### src/rtl/lock_pkg.sv
// Shared types and helpers for the six-digit lock sequencer.
// Holds the FSM state enum, the slot width and the BCD digit checks.
package lock_pkg;

  typedef enum logic [2:0] {
    IDLE    = 3'd0,
    SET     = 3'd1,
    ENTRY   = 3'd2,
    JUDGE   = 3'd3,
    CHECK   = 3'd4,
    OPEN    = 3'd5,
    LOCKOUT = 3'd6
  } lock_state_e;

  localparam int                SLOT_W    = 2;
  localparam logic [3:0]        BCD_MAX   = 4'd9;
  localparam logic [SLOT_W-1:0] LAST_SLOT = 2'd2;

  function automatic logic digits_ok(input logic [3:0] a, input logic [3:0] b);
    return (a <= BCD_MAX) && (b <= BCD_MAX);
  endfunction

  function automatic logic [2:0] slot_onehot(input logic [SLOT_W-1:0] s);
    logic [2:0] oh;
    case (s)
      2'd0:    oh = 3'b001;
      2'd1:    oh = 3'b010;
      2'd2:    oh = 3'b100;
      default: oh = 3'b000;
    endcase
    return oh;
  endfunction

endpackage

### src/rtl/lock_timer.sv
// Loadable down-counter with a done flag; it is shared by the lockout and
// auto-relock intervals of lock_sequencer.
module lock_timer #(
  parameter int W = 10
) (
  input  logic         clk,
  input  logic         clr,
  input  logic         load,
  input  logic [W-1:0] load_val,
  input  logic         dec,
  output logic         done
);

  logic [W-1:0] count_r;

  // Load has priority over decrement; the count parks at zero.
  always_ff @(posedge clk or posedge clr) begin
    if (clr) begin
      count_r <= '0;
    end else if (load) begin
      count_r <= load_val;
    end else if (dec && (count_r != '0)) begin
      count_r <= count_r - W'(1);
    end else begin
      count_r <= count_r;
    end
  end

  assign done = (count_r == '0);

endmodule

### src/rtl/lock_sequencer.sv
// Control FSM for the six-digit electronic lock: slot sequencing, judge strobe,
// failed-attempt count and lockout. Optional macro LOCK_AUTORELOCK_EN adds timed relock.
module lock_sequencer
  import lock_pkg::*;
#(
  parameter int MAX_FAIL    = 3,
  parameter int LOCK_CYCLES = 1000,
  parameter int OPEN_CYCLES = 500
) (
  input  logic              clk,
  input  logic              clr,
  input  logic              m,
  input  logic              key_vld,
  input  logic [3:0]        inA,
  input  logic [3:0]        inB,
  input  logic              match,
  input  logic              relock,
  output logic [2:0]        set_we,
  output logic [2:0]        cin_we,
  output logic              cin_clr,
  output logic              judge_en,
  output logic              unlock,
  output logic              alarm,
  output logic              pw_set,
  output logic [3:0]        fail_cnt,
  output logic [SLOT_W-1:0] slot
);

  localparam int TMR_MAX = (LOCK_CYCLES > OPEN_CYCLES) ? LOCK_CYCLES : OPEN_CYCLES;
  localparam int TMR_W   = $clog2(TMR_MAX);

  lock_state_e       state_r, state_s;
  logic [SLOT_W-1:0] slot_r, slot_s;
  logic [3:0]        fail_cnt_r, fail_cnt_s, fail_inc_s;
  logic              pw_set_r, pw_set_s;
  logic              key_ok_s;
  logic [2:0]        set_we_s, cin_we_s;
  logic              cin_clr_s;
  logic              tmr_load_s, tmr_dec_s, tmr_done_s;
  logic [TMR_W-1:0]  tmr_val_s;
  logic              unlock_r, alarm_r, judge_en_r;

  // Strobes are gated by clr so every output reads zero while reset is held.
  assign key_ok_s   = key_vld & ~clr & digits_ok(inA, inB);
  assign fail_inc_s = (fail_cnt_r == 4'd15) ? 4'd15 : (fail_cnt_r + 4'd1);

  // Next-state, slot/fail bookkeeping and combinational write strobes.
  always_comb begin
    state_s    = state_r;
    slot_s     = slot_r;
    fail_cnt_s = fail_cnt_r;
    pw_set_s   = pw_set_r;
    set_we_s   = 3'b000;
    cin_we_s   = 3'b000;
    cin_clr_s  = 1'b0;
    tmr_load_s = 1'b0;
    tmr_val_s  = '0;
    tmr_dec_s  = 1'b0;
    case (state_r)
      IDLE: begin
        if (key_ok_s && !m) begin
          set_we_s = slot_onehot(slot_r);
          slot_s   = slot_r + 2'd1;
          state_s  = SET;
        end else if (key_ok_s && pw_set_r) begin
          cin_clr_s = 1'b1;
          slot_s    = 2'd0;
          state_s   = ENTRY;
        end else begin
          state_s = IDLE;
        end
      end
      SET: begin
        if (key_ok_s) begin
          set_we_s = slot_onehot(slot_r);
          if (slot_r == LAST_SLOT) begin
            pw_set_s   = 1'b1;
            fail_cnt_s = 4'd0;
            slot_s     = 2'd0;
            state_s    = IDLE;
          end else begin
            slot_s = slot_r + 2'd1;
          end
        end else begin
          state_s = SET;
        end
      end
      ENTRY: begin
        if (key_ok_s) begin
          cin_we_s = slot_onehot(slot_r);
          if (slot_r == LAST_SLOT) begin
            slot_s  = 2'd0;
            state_s = JUDGE;
          end else begin
            slot_s = slot_r + 2'd1;
          end
        end else begin
          state_s = ENTRY;
        end
      end
      JUDGE: begin
        state_s = CHECK;
      end
      CHECK: begin
        if (match) begin
          fail_cnt_s = 4'd0;
          state_s    = OPEN;
`ifdef LOCK_AUTORELOCK_EN
          tmr_load_s = 1'b1;
          tmr_val_s  = TMR_W'(OPEN_CYCLES - 1);
`endif
        end else begin
          fail_cnt_s = fail_inc_s;
          if (fail_inc_s == 4'(MAX_FAIL)) begin
            tmr_load_s = 1'b1;
            tmr_val_s  = TMR_W'(LOCK_CYCLES - 1);
            state_s    = LOCKOUT;
          end else begin
            state_s = IDLE;
          end
        end
      end
      OPEN: begin
        if (relock) begin
          state_s = IDLE;
`ifdef LOCK_AUTORELOCK_EN
        end else if (tmr_done_s) begin
          state_s = IDLE;
        end else begin
          tmr_dec_s = 1'b1;
`else
        end else begin
          state_s = OPEN;
`endif
        end
      end
      LOCKOUT: begin
        if (tmr_done_s) begin
          fail_cnt_s = 4'd0;
          state_s    = IDLE;
        end else begin
          tmr_dec_s = 1'b1;
        end
      end
      default: begin
        slot_s  = 2'd0;
        state_s = IDLE;
      end
    endcase
  end

  // State and status registers; status outputs are registered from next state.
  always_ff @(posedge clk or posedge clr) begin
    if (clr) begin
      state_r    <= IDLE;
      slot_r     <= 2'd0;
      fail_cnt_r <= 4'd0;
      pw_set_r   <= 1'b0;
      unlock_r   <= 1'b0;
      alarm_r    <= 1'b0;
      judge_en_r <= 1'b0;
    end else begin
      state_r    <= state_s;
      slot_r     <= slot_s;
      fail_cnt_r <= fail_cnt_s;
      pw_set_r   <= pw_set_s;
      unlock_r   <= (state_s == OPEN);
      alarm_r    <= (state_s == LOCKOUT);
      judge_en_r <= (state_s == JUDGE);
    end
  end

  lock_timer #(
    .W (TMR_W)
  ) u_timer (
    .clk      (clk),
    .clr      (clr),
    .load     (tmr_load_s),
    .load_val (tmr_val_s),
    .dec      (tmr_dec_s),
    .done     (tmr_done_s)
  );

  assign set_we   = set_we_s;
  assign cin_we   = cin_we_s;
  assign cin_clr  = cin_clr_s;
  assign judge_en = judge_en_r;
  assign unlock   = unlock_r;
  assign alarm    = alarm_r;
  assign pw_set   = pw_set_r;
  assign fail_cnt = fail_cnt_r;
  assign slot     = slot_r;

endmodule

### config.mk
export PLATFORM = asap7
export DESIGN_NAME = lock_sequencer
export DESIGN_NICKNAME = d
export VERILOG_FILES = /design/src/rtl/lock_pkg.sv /design/src/rtl/lock_timer.sv /design/src/rtl/lock_sequencer.sv
export SDC_FILE = /design/constraint.sdc
export NUM_CORES = 1
export LEC_CHECK = 0
export BUFFER_PORTS_ARGS = -buffer_cell BUFx2_ASAP7_75t_R
export CAP_MARGIN = 20
export CORE_MARGIN = 1
export CORE_UTILIZATION = 40
export CORNER = WC
export DETAILED_ROUTE_END_ITERATION = 12
export HOLD_SLACK_MARGIN = 5.0
export PLACE_DENSITY = 0.62
export SLEW_MARGIN = 15
export SYNTH_ARGS = -nofsm -noshare
export SYNTH_HDL_FRONTEND = slang
export SYNTH_HIERARCHICAL = 1
export SYNTH_MINIMUM_KEEP_SIZE = 0
export SYNTH_SLANG_ARGS = --single-unit
### constraint.sdc
# times in ps, capacitances in fF
create_clock -name clk -period 490 [get_ports clk]
set_input_delay 0 -clock clk [delete_from_list [all_inputs] [get_ports clk]]
set_output_delay 0 -clock clk [all_outputs]
set_load 0.5 [all_outputs]
==> results of run 1 <==
-- cell type report --
class / instances / area [µm²] / area share
multi-input cells: 114 / 13.3 / 0.433
tie cells: 25 / 1.09 / 0.0357
clock buffers: 4 / 0.292 / 0.00952
inverters: 26 / 1.18 / 0.0386
flip-flops and latches: 23 / 8.72 / 0.285
repair buffers: 60 / 4.46 / 0.146
well taps: 56 / 1.63 / 0.0533
-- what timing repair did --
item | CTS | global route
hold buffers | 11 | 2
hold endpoints to repair | 30 | 2
resized for setup | 0 | 0
-- worst paths after layout --
check,startpoint,endpoint
max in group asynchronous,clr,u_timer/count_r[5]
hold reg to reg,pw_set,pw_set
hold / removal,inB[2],pw_set
min in group asynchronous,clr,u_timer/count_r[2]
setup reg to reg,u_timer/count_r[8],u_timer/count_r[8]
setup / recovery,u_timer/count_r[8],u_timer/count_r[8]
-- per-stage QoR --
step	hold WS [ps]	TNS (ps)	std cells
3_5_place_dp	44.8	0	291
2_1_floorplan	4.64	-95.4	199
5_1_grt	6.97	0	308
3_3_place_gp	44.2	0	291
6_report	10.6	0	308
4_1_cts	5.29	0	306
-- sequential cells by signal (all words and copies together) (netlist names) --
name,count
u_timer/count_r,10
unlock,1
state_r,3
slot,2
judge_en,1
alarm,1
fail_cnt,4
pw_set,1
-- cells in the final DEF (no fill, tap or decap), drive strengths merged, types with 4 or more instances in the layout --
master     netlist  layout
AND2            13      13
OR4              5       5
NAND2            4       4
OA21             7       7
AND4            10      10
BUF             11      64
DFFASRHQN       23      23
OR2              5       5
INV             26      26
AO31             6       6
NOR2             5       5
OR3             10      10
TIEHI            2      23
AND3             8       8
AO21             7       7
OAI21           10      10
-- where the power goes --
part	switching (W)	internal [W]	leakage, nW
Clock	0.0000132	0.00000649	3.77
Sequential	0.0000140	0.0000610	50.6
Combinational	0.0000637	0.0000632	275
-- worst reg2reg max path: stages, from the launching register on --
cell	delay, ps
DFFASRHQNx1_ASAP7_75t_R	103
AND2x2_ASAP7_75t_R	48
NAND3x1_ASAP7_75t_R	33
INVx1_ASAP7_75t_R	17
INVx1_ASAP7_75t_R	13
AND4x1_ASAP7_75t_R	61
BUFx2_ASAP7_75t_R	61
AND4x1_ASAP7_75t_R	59
OA31x2_ASAP7_75t_R	41
-- cells by family after synthesis --
| group | synth area share |
|---|---|
| xor gates and xnor gates | 0.0272 |
| buffers and inverters | 0.104 |
| AOI/OAI and AO/OA | 0.250 |
| other | 0.00532 |
| and+or+nand+nor | 0.260 |
| DFF | 0.353 |
-- layer usage --
metal / global-route usage / vias to the layer above / wire [µm]
M7: 0 / - / 0
M6: 0 / 0 / 0
M5: 0.0152 / 0 / 9
M4: 0.0171 / 15 / 36
M3: 0.115 / 81 / 216
M2: 0.141 / 1014 / 195
M1: - / 739 / -
==> impl_results.html, run 1 <==
<table>
<tr><th>Metric</th><th>Value</th></tr>
<tr><th colspan="2">Critical path</th></tr>
<tr><td>Reg2reg setup slack</td><td>35 ps</td></tr>
<tr><td>Gate family responsible for the most delay along the worst path</td><td>simple AND/OR/NAND/NOR gates</td></tr>
<tr><td>Nature of the critical path endpoint</td><td>flip-flop</td></tr>
<tr><td>Stages on the worst setup path</td><td>8</td></tr>
<tr><td>Critical Path Source Type</td><td>flip-flop</td></tr>
<tr><td>Endpoint required time on the critical path</td><td>approximately 540 ps</td></tr>
<tr><td>Buffer and inverter count on the worst path</td><td>3</td></tr>
<tr><td>Data arrival time of the worst path</td><td>~510 ps</td></tr>
<tr><td>Slowest Stage Delay on Critical Path</td><td>103 ps</td></tr>
<tr><td>Cell with the largest stage delay on the worst path</td><td>DFFASRHQNx1_ASAP7_75t_R</td></tr>
<tr><td>Critical Path, Cell by Cell</td><td>AND2x2, NAND3x1, INVx1, INVx1, AND4x1, BUFx2, AND4x1, OA31x2</td></tr>
<tr><td>Worst Reg-to-Reg Cells</td><td>8</td></tr>
<tr><td>Maximum fanout count along the critical path</td><td>10</td></tr>
<tr><td>Category of the most critical setup path</td><td>reg2reg</td></tr>
<tr><th colspan="2">Timing</th></tr>
<tr><td>Worst-Margin Slew</td><td>between 100 and 150 ps</td></tr>
<tr><td>Maximum frequency from static timing analysis</td><td>between 2000 and 2500 MHz</td></tr>
<tr><td>Relative slew margins</td><td>0.638</td></tr>
<tr><td>Final setup viols</td><td>0</td></tr>
<tr><td>Unrepaired setup endpoints after global routing</td><td>no</td></tr>
<tr><td>Worst Skew</td><td>a little over 8 ps</td></tr>
<tr><td>Min Clock Period, post-route</td><td>455 ps</td></tr>
<tr><td>Final cycle utilization of the critical path</td><td>0.928</td></tr>
<tr><td>Final setup margin</td><td>around 35 ps</td></tr>
<tr><td>Final hold viol count</td><td>0</td></tr>
<tr><td>Final number of max-transition violations</td><td>0</td></tr>
<tr><th colspan="2">Die</th></tr>
<tr><td>Number of top-level pins</td><td>31</td></tr>
<tr><td>Core box area</td><td>~60 µm²</td></tr>
<tr><td>Initial core utilization</td><td>0.420</td></tr>
<tr><td>Chip Height</td><td>between 9 and 10 µm</td></tr>
<tr><td>Die X</td><td>9.85 µm</td></tr>
<tr><td>Rows</td><td>28</td></tr>
<tr><td>Total Die Area</td><td>around 97 µm²</td></tr>
<tr><th colspan="2">Route</th></tr>
<tr><td>Antenna violation net count after detailed routing</td><td>0</td></tr>
<tr><td>Via count</td><td>1,849</td></tr>
<tr><td>First-pass iteration count of the detailed router</td><td>2</td></tr>
<tr><td>Starting DRC count in detailed routing</td><td>36</td></tr>
<tr><td>Average detailed-routed wire length per instance</td><td>1.49 µm</td></tr>
<tr><td>Routed wire length</td><td>roughly 460 µm</td></tr>
<tr><td>Mean number of vias per cell</td><td>around 6</td></tr>
<tr><td>Number of design rule violations left after detail routing</td><td>0</td></tr>
<tr><th colspan="2">CTS</th></tr>
<tr><td>Count of clock tree sinks</td><td>23</td></tr>
<tr><td>Number of buffers created by CTS</td><td>3</td></tr>
<tr><td>Maximum clock path buffer count</td><td>2</td></tr>
<tr><td>Buffer type at the clock tree root</td><td>BUFx2_ASAP7_75t_R</td></tr>
<tr><td>TritonCTS clock tree</td><td>done</td></tr>
<tr><td>Number of setup buffers added after CTS</td><td>0</td></tr>
<tr><td>Clock latency on the worst-skew pair</td><td>73 ps</td></tr>
<tr><td>Worst-path clk slew</td><td>62 ps</td></tr>
<tr><td>H-Tree Depth</td><td>1</td></tr>
<tr><th colspan="2">Status</th></tr>
<tr><td>Status</td><td>completed</td></tr>
<tr><th colspan="2">Layout</th></tr>
<tr><td>Post-route standard cell area excluding fillers</td><td>between 30 and 40 µm²</td></tr>
<tr><td>Number of inserted diodes</td><td>0</td></tr>
<tr><td>Fraction of layout cells with a size suffix above 1</td><td>0.437</td></tr>
<tr><td>Fill cells</td><td>roughly 350</td></tr>
<tr><td>Area growth syn-to-layout</td><td>24.2%</td></tr>
<tr><td>Post-Route Utilization</td><td>0.521</td></tr>
<tr><td># nets final</td><td>around 270</td></tr>
<tr><th colspan="2">Logic synthesis</th></tr>
<tr><td>Share of synthesized flip-flops with an asynchronous set or reset</td><td>1.00</td></tr>
<tr><td>Share of the yosys chip area belonging to registers</td><td>0.353</td></tr>
<tr><td>Post-synthesis cell type count</td><td>43</td></tr>
<tr><td>Top cell type by total area after synthesis</td><td>DFFASRHQNx1_ASAP7_75t_R</td></tr>
<tr><td>Primary flip-flop cell chosen by synthesis mapping</td><td>DFFASRHQNx1_ASAP7_75t_R</td></tr>
<tr><td>Number of standard cells after synthesis</td><td>between 150 and 200</td></tr>
<tr><td>Yosys warns</td><td>33</td></tr>
<tr><td>Area fraction of the dominant cell type after synthesis</td><td>0.353</td></tr>
<tr><td>Synthesized area per cell</td><td>around 0.14 µm²</td></tr>
<tr><td>Dominant cells by area after synthesis</td><td>DFFASRHQNx1_ASAP7_75t_R (35%), AO31x2_ASAP7_75t_R (5.7%), OAI21x1_ASAP7_75t_R (4.7%)</td></tr>
<tr><td>Combined area of all synthesized cells</td><td>between 20 and 25 µm²</td></tr>
<tr><td>Flip-flop and latch count after synthesis</td><td>23</td></tr>
<tr><td>Leading cell types by count after synthesis</td><td>DFFASRHQNx1_ASAP7_75t_R (23), INVx1_ASAP7_75t_R (23), AND2x2_ASAP7_75t_R (12), OAI21x1_ASAP7_75t_R (10), OR3x1_ASAP7_75t_R (10)</td></tr>
<tr><th colspan="2">Power</th></tr>
<tr><td>P_leak</td><td>between 300 and 400 nW</td></tr>
<tr><td>Pwr dens</td><td>about 7200 mW/mm²</td></tr>
<tr><td>Worst-case vdd ir drop</td><td>around 0.0013 V</td></tr>
<tr><td>Pwr Total</td><td>about 0.00022 W</td></tr>
<tr><th colspan="2">Placed design</th></tr>
<tr><td>RePlAce Congestion</td><td>around 0.56</td></tr>
<tr><td>Post-Place Worst Slack</td><td>38.1 ps</td></tr>
<tr><td>Post-detailed-placement half-perimeter wirelength</td><td>352 µm</td></tr>
<tr><td>Number of port buffers</td><td>28</td></tr>
<tr><td>Area after detailed placement</td><td>29.4 µm²</td></tr>
<tr><th colspan="2">Global route</th></tr>
<tr><td>Wire length of the first global-routing pass</td><td>about 760 µm</td></tr>
<tr><td>Vias in the first global route</td><td>~1,700</td></tr>
<tr><td>GRT Resource Usage Total</td><td>0.0594</td></tr>
<tr><td>Maximum number of pins on one net before global-route repair</td><td>19</td></tr>
<tr><td>Overflow after GRT</td><td>0</td></tr>
<tr><th colspan="2">Min path</th></tr>
<tr><td>Class of the tightest hold or removal check</td><td>in2reg</td></tr>
<tr><td>Worst hold path cell count</td><td>4</td></tr>
<tr><th colspan="2">Run</th></tr>
<tr><td>Maxcap violations</td><td>0</td></tr>
</table>
Power figures use the tool's default switching activity.
==> run 2, diff against run 1 <==
REMOVE_ABC_BUFFERS = 1   (was not set)
==> impl_results.html, run 2 (synthesis results as in run 1) <==
<table>
<tr><th>Metric</th><th>Value</th></tr>
<tr><th colspan="2">Critical path</th></tr>
<tr><td>Data arrival time of the worst path</td><td>roughly 540 ps</td></tr>
<tr><td>Maximum fanout count along the critical path</td><td>18</td></tr>
<tr><td>Critical Path Source Type</td><td>flip-flop</td></tr>
<tr><td>Worst Reg-to-Reg Cells</td><td>5</td></tr>
<tr><td>Nature of the critical path endpoint</td><td>flip-flop</td></tr>
<tr><td>Category of the most critical setup path</td><td>reg2reg</td></tr>
<tr><td>Endpoint required time on the critical path</td><td>around 560 ps</td></tr>
<tr><th colspan="2">Power</th></tr>
<tr><td>Net Sw Frac</td><td>0.404</td></tr>
<tr><td>Clock group share of total power</td><td>0.113</td></tr>
<tr><td>P_leak</td><td>around 330 nW</td></tr>
<tr><td>Sequential share of power</td><td>0.333</td></tr>
<tr><td>Int Pwr</td><td>between 0.0001 and 0.00015 W</td></tr>
<tr><td>Pwr dens</td><td>7370 mW/mm²</td></tr>
<tr><td>Worst-case vdd ir drop</td><td>between 0.001 and 0.0015 V</td></tr>
<tr><td>Proportion of power drawn by combinational gates</td><td>0.554</td></tr>
<tr><td>Net switching component of the power</td><td>0.0000915 W</td></tr>
<tr><td>Pwr Total</td><td>approximately 0.00023 W</td></tr>
<tr><th colspan="2">Timing</th></tr>
<tr><td>Worst Skew</td><td>between 10 and 15 ps</td></tr>
<tr><td>Unrepaired setup endpoints after global routing</td><td>no</td></tr>
<tr><td>Worst-Margin Slew</td><td>around 120 ps</td></tr>
<tr><td>Relative slew margins</td><td>0.621</td></tr>
<tr><td>Min Clock Period, post-route</td><td>roughly 470 ps</td></tr>
<tr><td>Final hold viol count</td><td>0</td></tr>
<tr><td>Final setup viols</td><td>0</td></tr>
<tr><td>Final cycle utilization of the critical path</td><td>0.953</td></tr>
<tr><td>Final number of max-transition violations</td><td>0</td></tr>
<tr><td>Maximum frequency from static timing analysis</td><td>about 2100 MHz</td></tr>
<tr><th colspan="2">Min path</th></tr>
<tr><td>Class of the tightest hold or removal check</td><td>in2reg</td></tr>
<tr><td>Worst hold path cell count</td><td>5</td></tr>
<tr><th colspan="2">Die</th></tr>
<tr><td>Total Die Area</td><td>a little under 100 µm²</td></tr>
<tr><td>Chip Height</td><td>a little under 10 µm</td></tr>
<tr><td>Rows</td><td>28</td></tr>
<tr><td>Core box area</td><td>between 50 and 60 µm²</td></tr>
<tr><td>Number of top-level pins</td><td>31</td></tr>
<tr><td>Initial core utilization</td><td>0.420</td></tr>
<tr><td>Die X</td><td>between 9 and 10 µm</td></tr>
<tr><th colspan="2">CTS</th></tr>
<tr><td>Worst-path clk slew</td><td>between 60 and 70 ps</td></tr>
<tr><td>Maximum clock path buffer count</td><td>2</td></tr>
<tr><td>Number of buffers created by CTS</td><td>3</td></tr>
<tr><td>Buffer type at the clock tree root</td><td>BUFx2_ASAP7_75t_R</td></tr>
<tr><td>CTS hold repair buffers</td><td>13</td></tr>
<tr><td>TritonCTS clock tree</td><td>done</td></tr>
<tr><td>Count of clock tree sinks</td><td>23</td></tr>
<tr><td>Number of setup buffers added after CTS</td><td>0</td></tr>
<tr><td>Clock latency on the worst-skew pair</td><td>between 70 and 80 ps</td></tr>
<tr><td>H-Tree Depth</td><td>1</td></tr>
<tr><td>Quantity of gates resized following cts</td><td>0</td></tr>
<tr><th colspan="2">Layout</th></tr>
<tr><td>Cell Count, Final, Fillers Out</td><td>around 300</td></tr>
<tr><td># nets final</td><td>~270</td></tr>
<tr><td>Number of inserted diodes</td><td>0</td></tr>
<tr><td>Area growth syn-to-layout</td><td>24.4%</td></tr>
<tr><td>Most used cells in the layout excluding fill and tap cells</td><td>BUFx2_ASAP7_75t_R (62), INVx1_ASAP7_75t_R (23), DFFASRHQNx1_ASAP7_75t_R (23), TIEHIx1_ASAP7_75t_R (23), AND2x2_ASAP7_75t_R (12)</td></tr>
<tr><td>Most common library cell in the layout ignoring fill and taps</td><td>BUFx2_ASAP7_75t_R</td></tr>
<tr><td>Register ranked first by flip-flop count</td><td>u_timer/count_r</td></tr>
<tr><td>Fraction of layout cells with a size suffix above 1</td><td>0.437</td></tr>
<tr><td>Max FFs per register</td><td>10</td></tr>
<tr><th colspan="2">Route</th></tr>
<tr><td>Routed wire length</td><td>roughly 450 µm</td></tr>
<tr><td>Mean number of vias per cell</td><td>between 6 and 7</td></tr>
<tr><td>Number of design rule violations left after detail routing</td><td>0</td></tr>
<tr><td>First-pass iteration count of the detailed router</td><td>3</td></tr>
<tr><td>Starting DRC count in detailed routing</td><td>between 60 and 70</td></tr>
<tr><td>Average detailed-routed wire length per instance</td><td>~1.5 µm</td></tr>
<tr><td>Antenna violation net count after detailed routing</td><td>0</td></tr>
<tr><td>Via count</td><td>between 1,500 and 2,000</td></tr>
<tr><th colspan="2">Global route</th></tr>
<tr><td>Wire length of the first global-routing pass</td><td>roughly 760 µm</td></tr>
<tr><td>GRT Resource Usage Total</td><td>0.0591</td></tr>
<tr><td>Overflow after GRT</td><td>0</td></tr>
<tr><td>Vias in the first global route</td><td>about 1,700</td></tr>
<tr><td>Maximum number of pins on one net before global-route repair</td><td>19</td></tr>
<tr><th colspan="2">Placed design</th></tr>
<tr><td>Post-detailed-placement half-perimeter wirelength</td><td>~340 µm</td></tr>
<tr><td>Number of port buffers</td><td>28</td></tr>
<tr><td>Count of placed standard cells including taps</td><td>290</td></tr>
<tr><td>RePlAce Congestion</td><td>around 0.54</td></tr>
<tr><th colspan="2">Run</th></tr>
<tr><td>Maxcap violations</td><td>0</td></tr>
<tr><th colspan="2">Status</th></tr>
<tr><td>Status</td><td>completed</td></tr>
</table>
run 2: cell types whose count changed in the layout (fill, tap and decap cells not counted):
cell	delta
BUFx6f_ASAP7_75t_R	-1
BUFx10_ASAP7_75t_R	+1
run 2: per-layer routing:
metal	vias to the layer above	global-route usage	wire length [µm]
M1	740	-	-
M2	1021	0.146	196
M3	76	0.112	210
M4	12	0.0121	34
M5	0	0.0182	10
M6	0	0	0
M7	-	0	0
run 2: path summary, 6_finish.rpt:
path	from	end	slack [ps]
min in group asynchronous	clr	u_timer/count_r[0]	27
max	state_r[2]	u_timer/count_r[2]	23
max reg2reg	state_r[2]	u_timer/count_r[2]	23
max in group asynchronous	clr	u_timer/count_r[1]	373
min	match	fail_cnt[0]	13
min reg2reg	pw_set	pw_set	83
run 2: critical path, stage by stage (launching register included):
cell and delay [ps]:
DFFASRHQNx1_ASAP7_75t_R 148, OR4x2_ASAP7_75t_R 104, NOR2x2_ASAP7_75t_R 57, INVx1_ASAP7_75t_R 52
BUFx2_ASAP7_75t_R 58, AO21x2_ASAP7_75t_R 43
run 2: cell type report:
type	instances	area (µm²)
clock buffers	4	0.423
fillers	340	28.1
multi-input cells	114	13.3
inverters	26	1.18
repair buffers	60	4.39
well taps	56	1.63
tie cells	25	1.09
flip-flops and latches	23	8.72
run 2: per-stage QoR:
stage	util	setup TNS, ps	worst slack (ps)	area, µm²	hold WS, ps
4_1_cts	0.521	0	21.6	30.6	9.35
3_3_place_gp	0.498	0	36.4	29.2	45.8
6_report	0.522	0	23.0	30.7	12.5
2_1_floorplan	-	-323	-47.1	24.2	4.64
5_1_grt	0.522	0	11.1	30.7	9.77
3_5_place_dp	0.498	0	33.5	29.2	47.1
run 2: power by group through the flow:
stage          combinational (W)  clock (W)  sequential, W
2_1_floorplan          0.0000826          0      0.0000876
3_5_place_dp            0.000124          0      0.0000766
4_1_cts                 0.000126  0.0000259      0.0000754
5_1_grt                 0.000132  0.0000273      0.0000767
6_report                0.000125  0.0000255      0.0000753
3_3_place_gp            0.000124          0      0.0000765
==> run 3, diff against run 2 <==
HOLD_SLACK_MARGIN = 6.0   (was 5.0)
PLACE_DENSITY = 0.59   (was 0.62)
clock period = 470 ps   (was 490 ps; I/O delays follow)
==> impl_results.html, run 3 (synthesis results as in run 1) <==
<table>
<tr><th>Metric</th><th>Value</th></tr>
<tr><th colspan="2">Power</th></tr>
<tr><td>Sequential share of power</td><td>0.317</td></tr>
<tr><td>Proportion of power drawn by combinational gates</td><td>0.574</td></tr>
<tr><td>Net switching component of the power</td><td>around 0.000096 W</td></tr>
<tr><td>Pwr dens</td><td>7730 mW/mm²</td></tr>
<tr><td>Clock group share of total power</td><td>0.109</td></tr>
<tr><td>P_leak</td><td>around 340 nW</td></tr>
<tr><td>Int Pwr</td><td>roughly 0.00014 W</td></tr>
<tr><td>Net Sw Frac</td><td>0.399</td></tr>
<tr><td>Worst-case vdd ir drop</td><td>approximately 0.0017 V</td></tr>
<tr><th colspan="2">Placed design</th></tr>
<tr><td>Number of port buffers</td><td>28</td></tr>
<tr><td>Post-detailed-placement half-perimeter wirelength</td><td>around 360 µm</td></tr>
<tr><td>RePlAce Congestion</td><td>slightly above 0.5</td></tr>
<tr><th colspan="2">Min path</th></tr>
<tr><td>Hold path startpoint</td><td>match</td></tr>
<tr><td>Worst hold path cell count</td><td>5</td></tr>
<tr><td>End point of the most critical hold path</td><td>fail_cnt[0]</td></tr>
<tr><td>Class of the tightest hold or removal check</td><td>in2reg</td></tr>
<tr><th colspan="2">Layout</th></tr>
<tr><td># nets final</td><td>approximately 270</td></tr>
<tr><td>Most used cells in the layout excluding fill and tap cells</td><td>BUFx2_ASAP7_75t_R (66), INVx1_ASAP7_75t_R (23), DFFASRHQNx1_ASAP7_75t_R (23), TIEHIx1_ASAP7_75t_R (23), AND2x2_ASAP7_75t_R (12)</td></tr>
<tr><td>Max FFs per register</td><td>10</td></tr>
<tr><td>Register ranked first by flip-flop count</td><td>u_timer/count_r</td></tr>
<tr><td>Fraction of layout cells with a size suffix above 1</td><td>0.447</td></tr>
<tr><td>Post-Route Utilization</td><td>0.530</td></tr>
<tr><td>Area growth syn-to-layout</td><td>26.3%</td></tr>
<tr><td>Number of inserted diodes</td><td>0</td></tr>
<tr><td>Most common library cell in the layout ignoring fill and taps</td><td>BUFx2_ASAP7_75t_R</td></tr>
<tr><td>Fill cells</td><td>between 300 and 400</td></tr>
<tr><th colspan="2">Critical path</th></tr>
<tr><td>Cell with the largest stage delay on the worst path</td><td>DFFASRHQNx1_ASAP7_75t_R</td></tr>
<tr><td>Endpoint required time on the critical path</td><td>approximately 520 ps</td></tr>
<tr><td>Critical Path Source Type</td><td>flip-flop</td></tr>
<tr><td>Nature of the critical path endpoint</td><td>flip-flop</td></tr>
<tr><td>R2r startpoint</td><td>u_timer/count_r[8]</td></tr>
<tr><td>Data arrival time of the worst path</td><td>499 ps</td></tr>
<tr><td>Critical Path, Cell by Cell</td><td>AND2x2, NAND3x1, INVx1, INVx1, AND4x1, BUFx2, AND3x1, AO221x2</td></tr>
<tr><td>Top cell by count, worst path</td><td>INVx1_ASAP7_75t_R</td></tr>
<tr><td>End of the worst register-to-register path</td><td>u_timer/count_r[6]</td></tr>
<tr><td>Worst Reg-to-Reg Cells</td><td>8</td></tr>
<tr><td>Maximum fanout count along the critical path</td><td>5</td></tr>
<tr><td>Category of the most critical setup path</td><td>reg2reg</td></tr>
<tr><td>Slowest Stage Delay on Critical Path</td><td>between 100 and 150 ps</td></tr>
<tr><td>Reg2reg setup slack</td><td>about 19 ps</td></tr>
<tr><th colspan="2">Timing</th></tr>
<tr><td>Final setup viols</td><td>0</td></tr>
<tr><td>Final cycle utilization of the critical path</td><td>0.960</td></tr>
<tr><td>Final hold viol count</td><td>0</td></tr>
<tr><td>Maximum frequency from static timing analysis</td><td>between 2000 and 2500 MHz</td></tr>
<tr><td>Unrepaired setup endpoints after global routing</td><td>no</td></tr>
<tr><td>Setup TNS</td><td>0 ps</td></tr>
<tr><td>Final number of max-transition violations</td><td>0</td></tr>
<tr><td>Worst Skew</td><td>approximately 10 ps</td></tr>
<tr><td>Relative slew margins</td><td>0.612</td></tr>
<tr><td>Worst-Margin Slew</td><td>approximately 120 ps</td></tr>
<tr><td>Min Clock Period, post-route</td><td>~450 ps</td></tr>
<tr><th colspan="2">Die</th></tr>
<tr><td>Core box area</td><td>58.8 µm²</td></tr>
<tr><td>Total Die Area</td><td>about 97 µm²</td></tr>
<tr><td>Rows</td><td>28</td></tr>
<tr><td>Chip Height</td><td>slightly below 10 µm</td></tr>
<tr><td>Number of top-level pins</td><td>31</td></tr>
<tr><td>Die X</td><td>between 9 and 10 µm</td></tr>
<tr><td>Initial core utilization</td><td>0.420</td></tr>
<tr><th colspan="2">CTS</th></tr>
<tr><td>Quantity of gates resized following cts</td><td>0</td></tr>
<tr><td>Worst-path clk slew</td><td>about 65 ps</td></tr>
<tr><td>Buffer type at the clock tree root</td><td>BUFx2_ASAP7_75t_R</td></tr>
<tr><td>Number of buffers created by CTS</td><td>3</td></tr>
<tr><td>Count of clock tree sinks</td><td>23</td></tr>
<tr><td>TritonCTS clock tree</td><td>done</td></tr>
<tr><td>Maximum clock path buffer count</td><td>2</td></tr>
<tr><td>Clock latency on the worst-skew pair</td><td>75 ps</td></tr>
<tr><td>H-Tree Depth</td><td>1</td></tr>
<tr><th colspan="2">Route</th></tr>
<tr><td>Antenna violation net count after detailed routing</td><td>0</td></tr>
<tr><td>Via count</td><td>approximately 1,900</td></tr>
<tr><td>Mean number of vias per cell</td><td>~6</td></tr>
<tr><td>Routed wire length</td><td>454 µm</td></tr>
<tr><td>Average detailed-routed wire length per instance</td><td>between 1 and 1.5 µm</td></tr>
<tr><td>Number of design rule violations left after detail routing</td><td>0</td></tr>
<tr><td>Starting DRC count in detailed routing</td><td>18</td></tr>
<tr><td>First-pass iteration count of the detailed router</td><td>3</td></tr>
<tr><th colspan="2">Global route</th></tr>
<tr><td>GRT Resource Usage Total</td><td>0.0602</td></tr>
<tr><td>Overflow after GRT</td><td>0</td></tr>
<tr><td>Wire length of the first global-routing pass</td><td>between 700 and 800 µm</td></tr>
<tr><td>Vias in the first global route</td><td>1,746</td></tr>
<tr><td>Maximum number of pins on one net before global-route repair</td><td>19</td></tr>
<tr><th colspan="2">Status</th></tr>
<tr><td>Status</td><td>completed</td></tr>
<tr><th colspan="2">Run</th></tr>
<tr><td>Maxcap violations</td><td>0</td></tr>
</table>
==> run 3: layout make-up <==
cell class,count,area [µm²],share of cell area
multi-input combinational,114,13.3,0.425
sequential,23,8.72,0.280
timing repair buffer,65,4.86,0.156
tap,56,1.63,0.0524
inverter,26,1.18,0.0379
tie,25,1.09,0.0351
clock buffer,4,0.423,0.0136
==> run 3: worst max-delay path by stage <==
stage	slack, ps	cells after the start	endpoint	startpoint
6_report	19	8	u_timer/count_r[6]	u_timer/count_r[8]
5_1_grt	4	8	u_timer/count_r[6]	u_timer/count_r[8]
4_1_cts	17	8	u_timer/count_r[6]	u_timer/count_r[8]
2_1_floorplan	-67	9	u_timer/count_r[2]	u_timer/count_r[0]
3_3_place_gp	33	9	u_timer/count_r[2]	u_timer/count_r[3]
3_5_place_dp	28	9	u_timer/count_r[2]	u_timer/count_r[3]
==> run 3: metal layers <==
metal,track usage,wire (µm),vias up,share of wire
M3,0.115,216,85,0.48
M7,0,0,-,0
M6,0,0,0,0
M4,0.0133,26,20,0.057
M1,-,-,751,-
M2,0.140,192,1008,0.42
M5,0.0256,18,0,0.040
==> run 3: timing repair <==
item | 4_1_cts | 5_1_grt
hold buffers | 14 | 0
endpoints found under the setup margin | 0 | 1
setup buffers | 0 | 1
hold endpoints to repair | 31 | 0
==> run 3: power groups by stage <==
stage	logic [W]	clock network [W]	registers, W
final	0.000138	0.0000262	0.0000763
after floorplan	0.0000862	0	0.0000914
after CTS	0.000137	0.0000267	0.0000766
after global routing	0.000145	0.0000280	0.0000777
after detailed placement	0.000136	0	0.0000777
after global placement	0.000135	0	0.0000775
==> run 3: critical path: cells and delay by family, from the launching register on <==
kind            cells  cell delay [ps]
flops               1              106
buf+inv             3               82
simple gates        4              191
compound gates      1               44
==> run 3: through the flow <==
step | cells | hold WS (ps) | worst slack (ps) | total power [W] | instance area [µm²]
final | 313 | 14.1 | 18.7 | 0.000241 | 31.2
after global routing | 313 | 13.2 | 3.56 | 0.000251 | 31.2
after CTS | 312 | 13.0 | 17.1 | 0.000241 | 31.1
after detailed placement | 294 | 48.9 | 27.7 | 0.000213 | 29.6
after global placement | 294 | 46.6 | 32.9 | 0.000213 | 29.6
after floorplan | 188 | 4.64 | -67.1 | 0.000178 | 24.2
